===== src/rtl/regfile_pkg.sv =====
// Shared widths and types for the register-file writeback path.
// Used by regfile_wb_arbiter and its round-robin arbiter.
package regfile_pkg;

  localparam int REG_ADDR_W     = 5;
  localparam int REG_DATA_W     = 32;
  localparam int CONFLICT_CNT_W = 16;

  localparam logic [REG_ADDR_W-1:0] REG_ZERO = 5'd0;

  typedef struct packed {
    logic                  valid;
    logic [REG_ADDR_W-1:0] addr;
    logic [REG_DATA_W-1:0] data;
  } wb_req_t;

endpackage


===== src/rtl/rr_arbiter.sv =====
// Round-robin arbiter: one-hot grant, scan starts at the pointer.
// The pointer moves past the winner; it holds when nothing is granted.
module rr_arbiter #(
  parameter int N = 3
) (
  input  logic         clk,
  input  logic         rst_n,
  input  logic         en,
  input  logic [N-1:0] req,
  output logic [N-1:0] grant
);

  localparam int PW = (N > 1) ? $clog2(N) : 1;

  logic [PW-1:0] ptr;
  logic [PW-1:0] ptr_nxt;
  logic          found;

  // Pick the first valid requester at or after the pointer.
  always_comb begin
    grant   = '0;
    ptr_nxt = ptr;
    found   = 1'b0;
    for (int k = 0; k < N; k++) begin
      if (!found && en && rst_n &&
          req[(int'(ptr) + k) % N]) begin
        grant[(int'(ptr) + k) % N] = 1'b1;
        ptr_nxt = PW'((int'(ptr) + k + 1) % N);
        found   = 1'b1;
      end
    end
  end

  // Advance the pointer past the granted requester.
  always_ff @(posedge clk or negedge rst_n) begin
    if (!rst_n) begin
      ptr <= '0;
    end else if (found) begin
      ptr <= ptr_nxt;
    end
  end

endmodule


===== src/rtl/regfile_wb_arbiter.sv =====
// Shares the register-file write port among NREQ writeback sources.
// Optional REGFILE_WB_FWD_EN adds write-to-read forwarding outputs.
import regfile_pkg::*;

module regfile_wb_arbiter #(
  parameter int NREQ   = 3,
  parameter int DATA_W = REG_DATA_W,
  parameter int ADDR_W = REG_ADDR_W
) (
  input  logic                       clk,
  input  logic                       rst_n,
  input  logic                       hold,
  input  logic [NREQ-1:0]            req_valid,
  input  logic [NREQ*ADDR_W-1:0]     req_reg,
  input  logic [NREQ*DATA_W-1:0]     req_data,
  output logic [NREQ-1:0]            req_ready,
  output logic                       wr_en,
  output logic [ADDR_W-1:0]          wr_reg,
  output logic [DATA_W-1:0]          wr_data,
  output logic [CONFLICT_CNT_W-1:0]  conflict_cnt
`ifdef REGFILE_WB_FWD_EN
  ,
  input  logic [ADDR_W-1:0]          rd_reg1,
  input  logic [ADDR_W-1:0]          rd_reg2,
  input  logic [DATA_W-1:0]          rf_data1,
  input  logic [DATA_W-1:0]          rf_data2,
  output logic [DATA_W-1:0]          fwd_data1,
  output logic [DATA_W-1:0]          fwd_data2
`endif
);

  logic [NREQ-1:0]   grant;
  logic              any_grant;
  logic [ADDR_W-1:0] sel_reg;
  logic [DATA_W-1:0] sel_data;
  logic              multi;

  rr_arbiter #(
    .N (NREQ)
  ) u_arb (
    .clk   (clk),
    .rst_n (rst_n),
    .en    (~hold),
    .req   (req_valid),
    .grant (grant)
  );

  assign req_ready = grant;
  assign any_grant = |grant;
  assign multi     = |(req_valid & (req_valid - 1'b1));

  // One-hot mux of the granted request's index and data.
  always_comb begin
    sel_reg  = '0;
    sel_data = '0;
    for (int i = 0; i < NREQ; i++) begin
      if (grant[i]) begin
        sel_reg  = sel_reg  | req_reg[i*ADDR_W +: ADDR_W];
        sel_data = sel_data | req_data[i*DATA_W +: DATA_W];
      end
    end
  end

  // Register the write port; $zero writes load but never enable.
  always_ff @(posedge clk or negedge rst_n) begin
    if (!rst_n) begin
      wr_en   <= 1'b0;
      wr_reg  <= '0;
      wr_data <= '0;
    end else if (any_grant) begin
      wr_en   <= (sel_reg != ADDR_W'(REG_ZERO));
      wr_reg  <= sel_reg;
      wr_data <= sel_data;
    end else begin
      wr_en   <= 1'b0;
    end
  end

  // Saturating count of cycles with two or more requests.
  always_ff @(posedge clk or negedge rst_n) begin
    if (!rst_n) begin
      conflict_cnt <= '0;
    end else if (multi && (conflict_cnt != '1)) begin
      conflict_cnt <= conflict_cnt + 1'b1;
    end
  end

`ifdef REGFILE_WB_FWD_EN
  // Bypass the pending write onto matching read ports.
  always_comb begin
    fwd_data1 = rf_data1;
    fwd_data2 = rf_data2;
    if (wr_en && (wr_reg == rd_reg1) &&
        (rd_reg1 != ADDR_W'(REG_ZERO))) begin
      fwd_data1 = wr_data;
    end
    if (wr_en && (wr_reg == rd_reg2) &&
        (rd_reg2 != ADDR_W'(REG_ZERO))) begin
      fwd_data2 = wr_data;
    end
  end
`endif

endmodule


===== config.mk =====
export PLATFORM = ihp-sg13g2
export DESIGN_NAME = regfile_wb_arbiter
export DESIGN_NICKNAME = d
export VERILOG_FILES = /design/src/rtl/regfile_pkg.sv /design/src/rtl/rr_arbiter.sv /design/src/rtl/regfile_wb_arbiter.sv
export SDC_FILE = /design/constraint.sdc
export NUM_CORES = 1
export LEC_CHECK = 0
export BUFFER_PORTS_ARGS = -buffer_cell sg13g2_buf_4
export CAP_MARGIN = 20
export CORE_ASPECT_RATIO = 1.5
export CORE_MARGIN = 30
export CORE_UTILIZATION = 45
export CTS_CLUSTER_DIAMETER = 120
export DETAILED_ROUTE_END_ITERATION = 10
export PLACE_DENSITY = 0.79
export SLEW_MARGIN = 5
export SYNTH_ARGS = -nofsm -noshare
export SYNTH_HDL_FRONTEND = slang
export SYNTH_SLANG_ARGS = --single-unit

===== constraint.sdc =====
create_clock -name clk -period 1.3 [get_ports clk]
set_input_delay 0.065 -clock clk [delete_from_list [all_inputs] [get_ports clk]]
set_output_delay 0.065 -clock clk [all_outputs]
set_load 0.01 [all_outputs]

==> impl_metrics.env, run 1 <==
export IMPL_status="finished, final reports clean"
export IMPL_endpoint_kind="primary output"
export IMPL_wl_per_cell_um=33.5
export IMPL_cp_start_kind="register"
export IMPL_vias_per_cell=5.89
export IMPL_vias=3144
export IMPL_antenna_found_initial=0
export IMPL_fillers=544
export IMPL_yosysTopAreaCell="dfrbpq_1"
export IMPL_numCtsBuffers=9
export IMPL_use_metal2=0.244
export IMPL_cts_tree="done"
export IMPL_grt_use_metal4=0
export IMPL_wirelength_um=17900
export IMPL_num_tap_cells=0
export IMPL_grt_pass1_vias=3214
export IMPL_ys_top_cells_by_count="nand3_1 (81), dfrbpq_1 (56), nand2_1 (40)"
export IMPL_dp_hpwl_um=15500
export IMPL_die_h_um=192
export IMPL_gp_congestion=0.593
export IMPL_drive_gt1_frac=0.371
export IMPL_fmax_ghz=0.833
export IMPL_drv_fanout=0
export IMPL_relSlewSlack=0.903
export IMPL_syn_cell_area_um2=5230
export IMPL_timing_final_max_slew_violations=0
export IMPL_worstPathRequired_ps=1240
export IMPL_rows=34
export IMPL_worst_slew_pin_slew_ps=243
export IMPL_drt_first_pass_iters=4
export IMPL_yosys_top_cells_area="dfrbpq_1 (52%), nand3_1 (14%), a22oi_1 (8.1%)"
export IMPL_fin_crit_ps=1200
export IMPL_dr_first_iter_drc_count=247
export IMPL_ios=174
export IMPL_die_area_um2=28400
export IMPL_synth_cells=323
export IMPL_io_buffers=173
export IMPL_hold_viol_final=0
export IMPL_drcViolationCount=0
export IMPL_synth_flop_cell="dfrbpq_1"
export IMPL_hold_class="in2async"
export IMPL_clock_skew_ps=6.88
export IMPL_ys_types=26
export IMPL_antennaDiodeCount=0
export IMPL_ir_worst_vdd_uv=7940
export IMPL_power_density_nw_per_um2=629
export IMPL_maxCapViolCount=0
export IMPL_areaGrowthSynthToFinish_pct=55.8
export IMPL_fin_cells=534
export IMPL_largest_reg_flops=32
export IMPL_grt_pass1_wl_um=25900
export IMPL_drtAntennaViolNets=0
export IMPL_nets=653
export IMPL_insertion_delay_ps=230
export IMPL_yosysWarningCount=1
export IMPL_grt_usage=0.0860
export IMPL_ys_seq_area_frac=0.524
export IMPL_synth_seq_cells=56
export IMPL_min_period_over_period=0.924
export IMPL_p_leak_nw=257
export IMPL_cp_arrival_ps=1140
export IMPL_clockBufferDepth=2
export IMPL_cts_sinks=56
export IMPL_hold_worst_slack_ps=25.1
export IMPL_syn_nets=440
export IMPL_start_util=0.466
export IMPL_clk_pin_slew_ps=50
export IMPL_grt_max_degree=9
export IMPL_synth_most_common_cell="nand3_1"
export IMPL_setup_violations=0
export IMPL_top_usage_layer="Metal2"
export IMPL_root_buffer="buf_4"
export IMPL_path_max_fanout=8
export IMPL_rsz0062_at_grt="false"
export IMPL_globalRoutemetal3Util=0.115
export IMPL_tns_ps=0
export IMPL_core_um2=11200
export IMPL_synth_top_area_share=0.524
export IMPL_post_place_cells=519
export IMPL_syn_area_per_cell_um2=16.2
export IMPL_cts_max_level=3
export IMPL_die_w_um=148
export IMPL_critPathKind="reg2out"
export IMPL_overflow=0
==> timing repair <==
action | CTS | global route
hold buffers | 0 | 0
pin swaps | 0 | 1
endpoints found under the setup margin | 3 | 4
gates resized for setup | 3 | 7
setup buffers | 1 | 5
==> metrics by stage <==
step | setup WS (ps) | total power [W] | utilization | instance area [um^2]
CTS | 1.73 | 0.00516 | 0.720 | 8080
detailed placement | 111 | 0.00456 | 0.706 | 7920
global placement | 161 | 0.00451 | 0.706 | 7920
finish | 99.4 | 0.00513 | 0.726 | 8150
global route | 20.4 | 0.00537 | 0.726 | 8150
floorplan | 119 | 0.00357 | - | 5230
==> critical path, cell delays in order, from the launching register on <==
cell and delay (ps):
dfrbpq_2 230, nor2b_1 90, a221oi_1 210, buf_4 170
buf_4 110, buf_4 100
==> cells in the final DEF, fill, tap and decap left out <==
master / n
nor3_1: 3
inv_1: 5
nor2b_1: 2
a21oi_1: 8
a22oi_1: 39
or2_1: 5
buf_1: 43
nor4_1: 2
a21o_1: 3
dfrbpq_2: 2
nand4_1: 5
and2_1: 7
mux2_1: 2
a221oi_1: 3
nor2_1: 8
buf_4: 188
dfrbpq_1: 54
and3_1: 3
xor2_1: 1
nor3_2: 1
xnor2_1: 6
nand2_1: 40
nor4_2: 2
or4_1: 1
nand3_1: 81
nand2b_1: 7
nand3b_1: 4
buf_2: 5
o21ai_1: 4
==> logic make-up (layout without fill, tap and decap cells) <==
group           Yosys count  after routing  synth area share
xor+xnor                  7              7            0.0194
mux                       2              2           0.00694
simple gates            171            171             0.291
compound gates           57             57             0.117
flops                    56             56             0.524
buf+inv                  30            241            0.0409
==> per-layer routing <==
metal	wire length, um	part of all wire	vias to the layer above
Metal1	-	-	1647
Metal2	10300	0.58	1417
Metal3	6970	0.39	80
Metal4	597	0.033	0
Metal5	0	0	-
==> final timing paths <==
check,from,cells past startpoint,to,slack [ps]
max,u_arb.ptr[1],5,req_ready[0],100
min,rst_n,1,u_arb.ptr[0],30
max reg2reg,u_arb.ptr[1],6,wr_data[28],100
min reg2reg,conflict_cnt[3],2,conflict_cnt[3],310
max in group asynchronous,rst_n,4,wr_data[16],450
min in group clk,req_data[52],3,wr_data[20],30
==> layout make-up <==
type	count	area, um^2	share of cell area
Clock buffer	9	131	0.0160
Inverter	5	27.2	0.00334
Multi-Input combinational cell	237	2290	0.281
Sequential cell	56	2750	0.337
Timing Repair Buffer	227	2960	0.362
==> power by group <==
group / internal [W] / switching (W)
clock: 0.000256 / 0.000354
combinational: 0.000798 / 0.000621
sequential: 0.00290 / 0.000198
total: 0.00395 / 0.00117
Power figures use the tool's default switching activity.
==> run 2, diff against run 1 <==
--- a/config.mk
+++ b/config.mk
@@ -8,11 +8,11 @@
 export BUFFER_PORTS_ARGS = -buffer_cell sg13g2_buf_4
 export CAP_MARGIN = 20
 export CORE_ASPECT_RATIO = 1.5
-export CORE_MARGIN = 30
-export CORE_UTILIZATION = 45
+export CORE_MARGIN = 24
+export CORE_UTILIZATION = 47
 export CTS_CLUSTER_DIAMETER = 120
 export DETAILED_ROUTE_END_ITERATION = 10
-export PLACE_DENSITY = 0.79
+export PLACE_DENSITY = 0.82
 export SLEW_MARGIN = 5
 export SYNTH_ARGS = -nofsm -noshare
 export SYNTH_HDL_FRONTEND = slang
==> run 2 against run 1 <==
Net effect: first-iteration DRC count down 6.5%; register-to-register slack improved by 20 ps; global-route usage increased by 1.0 points; sequential share of layout area down 0.067 points; clock power down 0.8%; sequential power barely moved; wire length decreased by 6.2%; critical path type unchanged; largest cell class unchanged; largest power group unchanged.
==> impl_metrics.env, run 2 (synthesis results as in run 1) <==
export IMPL_die_w_um=134
export IMPL_rsz0062_at_grt="false"
export IMPL_grt_usage=0.0964
export IMPL_cts_sinks=56
export IMPL_wl_metal2_um=9150
export IMPL_clk_pin_slew_ps=50
export IMPL_fin_crit_ps=1190
export IMPL_areaGrowthSynthToFinish_pct=56.1
export IMPL_r2r_slack_ps=120
export IMPL_grt_pass1_wl_um=24700
export IMPL_antenna_found_initial=0
export IMPL_numCtsBuffers=9
export IMPL_min_to="wr_data[11]"
export IMPL_switching_share=0.227
export IMPL_endpoint_kind="primary output"
export IMPL_p_switching_w=0.00116
export IMPL_relSlewSlack=0.885
export IMPL_nets=653
export IMPL_largest_reg_flops=32
export IMPL_clockBufferDepth=2
export IMPL_cts_tree="done"
export IMPL_status="finished, final reports clean"
export IMPL_setup_ws_ps=107
export IMPL_wl_per_cell_um=31.5
export IMPL_rr_endpoint="conflict_cnt[7]"
export IMPL_seq_power_share=0.604
export IMPL_hold_viol_final=0
export IMPL_holdPathStages=3
export IMPL_root_buffer="buf_4"
export IMPL_ios=174
export IMPL_path_max_fanout=7
export IMPL_die_area_um2=23800
export IMPL_combPwrFrac=0.278
export IMPL_worst_slew_pin_slew_ps=288
export IMPL_min_period_over_period=0.918
export IMPL_top_layer_used="Metal4"
export IMPL_timing_final_max_slew_violations=0
export IMPL_dr_first_iter_drc_count=231
export IMPL_drt_first_pass_iters=4
export IMPL_layout_common_cells="buf_4 (186), nand3_1 (81), dfrbpq_1 (54), nand2_1 (40), a22oi_1 (39)"
export IMPL_ir_worst_vdd_uv=5210
export IMPL_cp_arrival_ps=1130
export IMPL_worst_r2r_path_depth=5
export IMPL_worst_hold_startpoint="req_data[43]"
export IMPL_core_um2=10700
export IMPL_drtAntennaViolNets=0
export IMPL_r2r_start="conflict_cnt[5]"
export IMPL_power_density_nw_per_um2=626
export IMPL_tns_ps=0
export IMPL_overflow=0
export IMPL_wl_metal3_um=6800
export IMPL_maxCapViolCount=0
export IMPL_clockPowerShare=0.118
export IMPL_setup_violations=0
export IMPL_fmax_ghz=0.838
export IMPL_vias_per_cell=5.99
export IMPL_wl_metal4_um=855
export IMPL_drv_fanout=0
export IMPL_cp_start_kind="register"
export IMPL_critPathKind="reg2out"
export IMPL_p_leak_nw=232
export IMPL_num_tap_cells=0
export IMPL_vias=3200
export IMPL_placed_area_um2=7930
export IMPL_drcViolationCount=0
export IMPL_insertion_delay_ps=240
export IMPL_dp_hpwl_um=14400
export IMPL_final_common_cell="buf_4"
export IMPL_worstPathRequired_ps=1240
export IMPL_clock_skew_ps=7.88
export IMPL_antennaDiodeCount=0
export IMPL_start_util=0.488
export IMPL_gp_congestion=0.599
export IMPL_hold_class="in2reg"
export IMPL_grt_pass1_vias=3245
export IMPL_io_buffers=173
export IMPL_drive_gt1_frac=0.384
export IMPL_rows=33
export IMPL_die_h_um=177
export IMPL_grt_max_degree=9
export IMPL_internal_power_w=0.00396
export IMPL_post_place_ws_ps=76.0
export IMPL_wirelength_um=16800
export IMPL_cts_hold_buf=0
export IMPL_final_area_um2=8170
export IMPL_cts_max_level=3
run 2: cell types whose count changed in the layout (fill, tap and decap cells not counted):
cell	delta
or2_2	+1
or2_1	-1
buf_4	-2
buf_1	-6
buf_2	+7
buf_8	+1
run 2: how the worst max path moves through the flow:
stage / from / to / slack [ps] / cells after the start
after global placement: u_arb.ptr[0] / wr_data[16] / 140 / 6
final: u_arb.ptr[1] / req_ready[1] / 110 / 6
after CTS: u_arb.ptr[0] / req_ready[0] / 4 / 5
after global routing: u_arb.ptr[0] / wr_data[16] / 5 / 8
after floorplan: conflict_cnt[1] / conflict_cnt[13] / 120 / 4
after detailed placement: u_arb.ptr[0] / wr_data[16] / 80 / 6
run 2: stage by stage:
stage	util	hold WS [ps]	instances	power, W
2_1_floorplan	-	162	323	0.00357
3_3_place_gp	0.740	260	519	0.00449
3_5_place_dp	0.740	266	519	0.00453
4_1_cts	0.755	7.32	530	0.00514
5_1_grt	0.762	1.71	534	0.00536
6_report	0.762	14.2	534	0.00512
run 2: power groups by stage:
stage	logic, W	clock network [W]	registers (W)
final	0.00142	0.000605	0.00309
after global routing	0.00155	0.000681	0.00313
after CTS	0.00143	0.000623	0.00309
after detailed placement	0.00141	0	0.00312
after global placement	0.00138	0	0.00310
after floorplan	0.000418	0	0.00316
run 2: final cells by class:
class / instances / area [um^2]
clock buffers: 9 / 131
multi-input cells: 237 / 2300
flip-flops and latches: 56 / 2750
repair buffers: 227 / 2970
fillers: 481 / 2550
inverters: 5 / 27.2
run 2: worst max-delay path, stage by stage (launching register included):
cell	delay (ps)
dfrbpq_2	210
buf_2	110
a21oi_1	90
or2_2	200
buf_2	120
and2_1	80
buf_4	70
run 2: timing repair:
action | in CTS | in global routing
setup endpoints to repair | 3 | 18
setup buffers | 2 | 5
resized for setup | 5 | 11
pin swaps | 1 | 2
run 2: routing by layer:
metal   vias to the layer above  GRT usage
Metal5                        -          0
Metal4                        0    0.00272
Metal1                     1648          -
Metal2                     1458      0.263
Metal3                       94      0.135
==> run 3, diff against run 2 <==
--- a/config.mk
+++ b/config.mk
@@ -7,9 +7,11 @@
 export LEC_CHECK = 0
 export BUFFER_PORTS_ARGS = -buffer_cell sg13g2_buf_4
 export CAP_MARGIN = 20
+export CELL_PAD_IN_SITES_DETAIL_PLACEMENT = 0
+export CELL_PAD_IN_SITES_GLOBAL_PLACEMENT = 1
 export CORE_ASPECT_RATIO = 1.5
 export CORE_MARGIN = 24
-export CORE_UTILIZATION = 47
+export CORE_UTILIZATION = 35
 export CTS_CLUSTER_DIAMETER = 120
 export DETAILED_ROUTE_END_ITERATION = 10
 export PLACE_DENSITY = 0.82
==> run 3 against run 2 <==
Net effect: total power grew 5.8%; design area grew 1.2%; worst setup slack lost 35 ps; combinational power is essentially flat; maximum frequency shrank 2.8%; first-iteration DRC count shrank 15%; largest power group unchanged.
==> impl_metrics.env, run 3 (synthesis results as in run 1) <==
export IMPL_status="finished, final reports clean"
export IMPL_relSlewSlack=0.907
export IMPL_internal_power_w=0.00422
export IMPL_clockBufferDepth=2
export IMPL_clock_skew_ps=3.06
export IMPL_die_w_um=148
export IMPL_finish_utilization=0.579
export IMPL_crit_start="u_arb.ptr[0]"
export IMPL_dr_first_iter_drc_count=197
export IMPL_cp_num_buf_inv=3
export IMPL_cp_endpoint="req_ready[2]"
export IMPL_p_leak_nw=439
export IMPL_dp_hpwl_um=14600
export IMPL_critPathMaxStageDelay_ps=230
export IMPL_endpoint_kind="primary output"
export IMPL_setup_violations=0
export IMPL_switching_share=0.220
export IMPL_drtAntennaViolNets=0
export IMPL_start_util=0.367
export IMPL_io_buffers=173
export IMPL_areaGrowthSynthToFinish_pct=58.0
export IMPL_final_area_um2=8270
export IMPL_hold_class="in2reg"
export IMPL_largest_reg_flops=32
export IMPL_core_um2=14300
export IMPL_crit_top_cell="buf_2"
export IMPL_antenna_found_initial=0
export IMPL_combPwrFrac=0.259
export IMPL_rr_endpoint="wr_reg[0]"
export IMPL_critPathKind="reg2out"
export IMPL_hold_viol_final=0
export IMPL_ir_worst_vdd_uv=7510
export IMPL_seq_power_share=0.574
export IMPL_insertion_delay_ps=180
export IMPL_vias_per_cell=5.79
export IMPL_fmax_ghz=0.814
export IMPL_vias=3123
export IMPL_hold_worst_slack_ps=81.1
export IMPL_placed_area_um2=8000
export IMPL_die_h_um=198
export IMPL_p_switching_w=0.00119
export IMPL_r2r_start="u_arb.ptr[0]"
export IMPL_grt_usage=0.0803
export IMPL_power_density_nw_per_um2=655
export IMPL_cts_tree="done"
export IMPL_cp_start_kind="register"
export IMPL_grt_pass1_vias=3258
export IMPL_timing_final_max_slew_violations=0
export IMPL_drv_fanout=0
export IMPL_path_cells="nand2b_1 -> a221oi_1 -> buf_2 -> buf_2 -> buf_4"
export IMPL_final_common_cell="buf_4"
export IMPL_cpLargestDelayFamily="buffers and inverters"
export IMPL_path_max_fanout=8
export IMPL_min_period_over_period=0.945
export IMPL_antennaDiodeCount=0
export IMPL_drive_gt1_frac=0.373
export IMPL_worst_slew_pin_slew_ps=232
export IMPL_wl_per_cell_um=31.6
export IMPL_numCtsBuffers=9
export IMPL_drcViolationCount=0
export IMPL_fin_crit_ps=1230
export IMPL_rows=38
export IMPL_cts_max_level=3
export IMPL_cp_arrival_ps=1160
export IMPL_clockPowerShare=0.167
export IMPL_worst_r2r_path_depth=7
export IMPL_crit_cells=5
export IMPL_grt_max_degree=9
export IMPL_ios=174
export IMPL_overflow=0
export IMPL_worstPathRequired_ps=1240
export IMPL_nets=658
export IMPL_clk_pin_slew_ps=30
export IMPL_cts_sinks=56
export IMPL_fillers=801
export IMPL_wirelength_um=17100
export IMPL_maxCapViolCount=0
export IMPL_drt_first_pass_iters=4
export IMPL_r2r_slack_ps=80
export IMPL_gp_congestion=0.583
export IMPL_die_area_um2=29200
export IMPL_root_buffer="buf_8"
export IMPL_crit_path_top_delay_cell="dfrbpq_1"
export IMPL_grt_pass1_wl_um=25300
export IMPL_num_tap_cells=0
export IMPL_layout_common_cells="buf_4 (173), nand3_1 (81), dfrbpq_1 (56), buf_1 (42), nand2_1 (40)"
## run 3: final cells by class
cell class	instances	area, um^2	share of cell area
multi-input combinational	237	2290	0.276
sequential	56	2740	0.332
inverter	5	27.2	0.00329
timing repair buffer	232	3000	0.363
clock buffer	9	212	0.0257
## run 3: layer usage
| metal | vias to the layer above | GRT usage | wire [um] | part of all wire |
|---|---|---|---|---|
| Metal1 | 1665 | - | - | - |
| Metal2 | 1407 | 0.216 | 9710 | 0.57 |
| Metal3 | 51 | 0.117 | 7100 | 0.42 |
| Metal4 | 0 | 0 | 246 | 0.014 |
| Metal5 | - | 0 | 0 | 0 |
## run 3: repair_timing
item                                    4_1_cts  5_1_grt
endpoints found under the setup margin        3       12
setup buffers                                 0        5
hold buffers                                  0        0
hold endpoints to repair                      0        0
pin swaps                                     0        1
gates resized for setup                       3        3
## run 3: tightest hold or removal path, stage by stage
cell	delay, ps
buf_4	60
nand3_1	30
nand3_1	60
## run 3: worst min path at each step
stage | from | endpoint | slack [ps] | depth (start not counted)
3_3_place_gp | req_reg[5] | wr_reg[0] | 260 | 3
3_5_place_dp | req_data[60] | wr_data[28] | 260 | 3
6_report | req_data[60] | wr_data[28] | 80 | 3
5_1_grt | req_data[32] | wr_data[0] | 70 | 3
2_1_floorplan | rst_n | conflict_cnt[0] | 160 | 0
4_1_cts | req_data[60] | wr_data[28] | 70 | 3
## run 3: per-stage QoR
| step | instances | power [W] | TNS, ps | setup WS, ps |
|---|---|---|---|---|
| final | 539 | 0.00542 | 0 | 71.9 |
| after global routing | 539 | 0.00567 | -0.373 | -0.373 |
| after CTS | 534 | 0.00547 | 0 | 45.2 |
| after detailed placement | 525 | 0.00455 | 0 | 64.8 |
| after global placement | 525 | 0.00452 | 0 | 82.5 |
| after floorplan | 323 | 0.00357 | 0 | 119 |
## run 3: power groups by stage
stage / Sequential, W / Combinational [W] / Clock, W
finish: 0.00311 / 0.00140 / 0.000904
global route: 0.00315 / 0.00153 / 0.000988
CTS: 0.00311 / 0.00142 / 0.000931
detailed placement: 0.00313 / 0.00142 / 0
global placement: 0.00311 / 0.00141 / 0
floorplan: 0.00316 / 0.000418 / 0
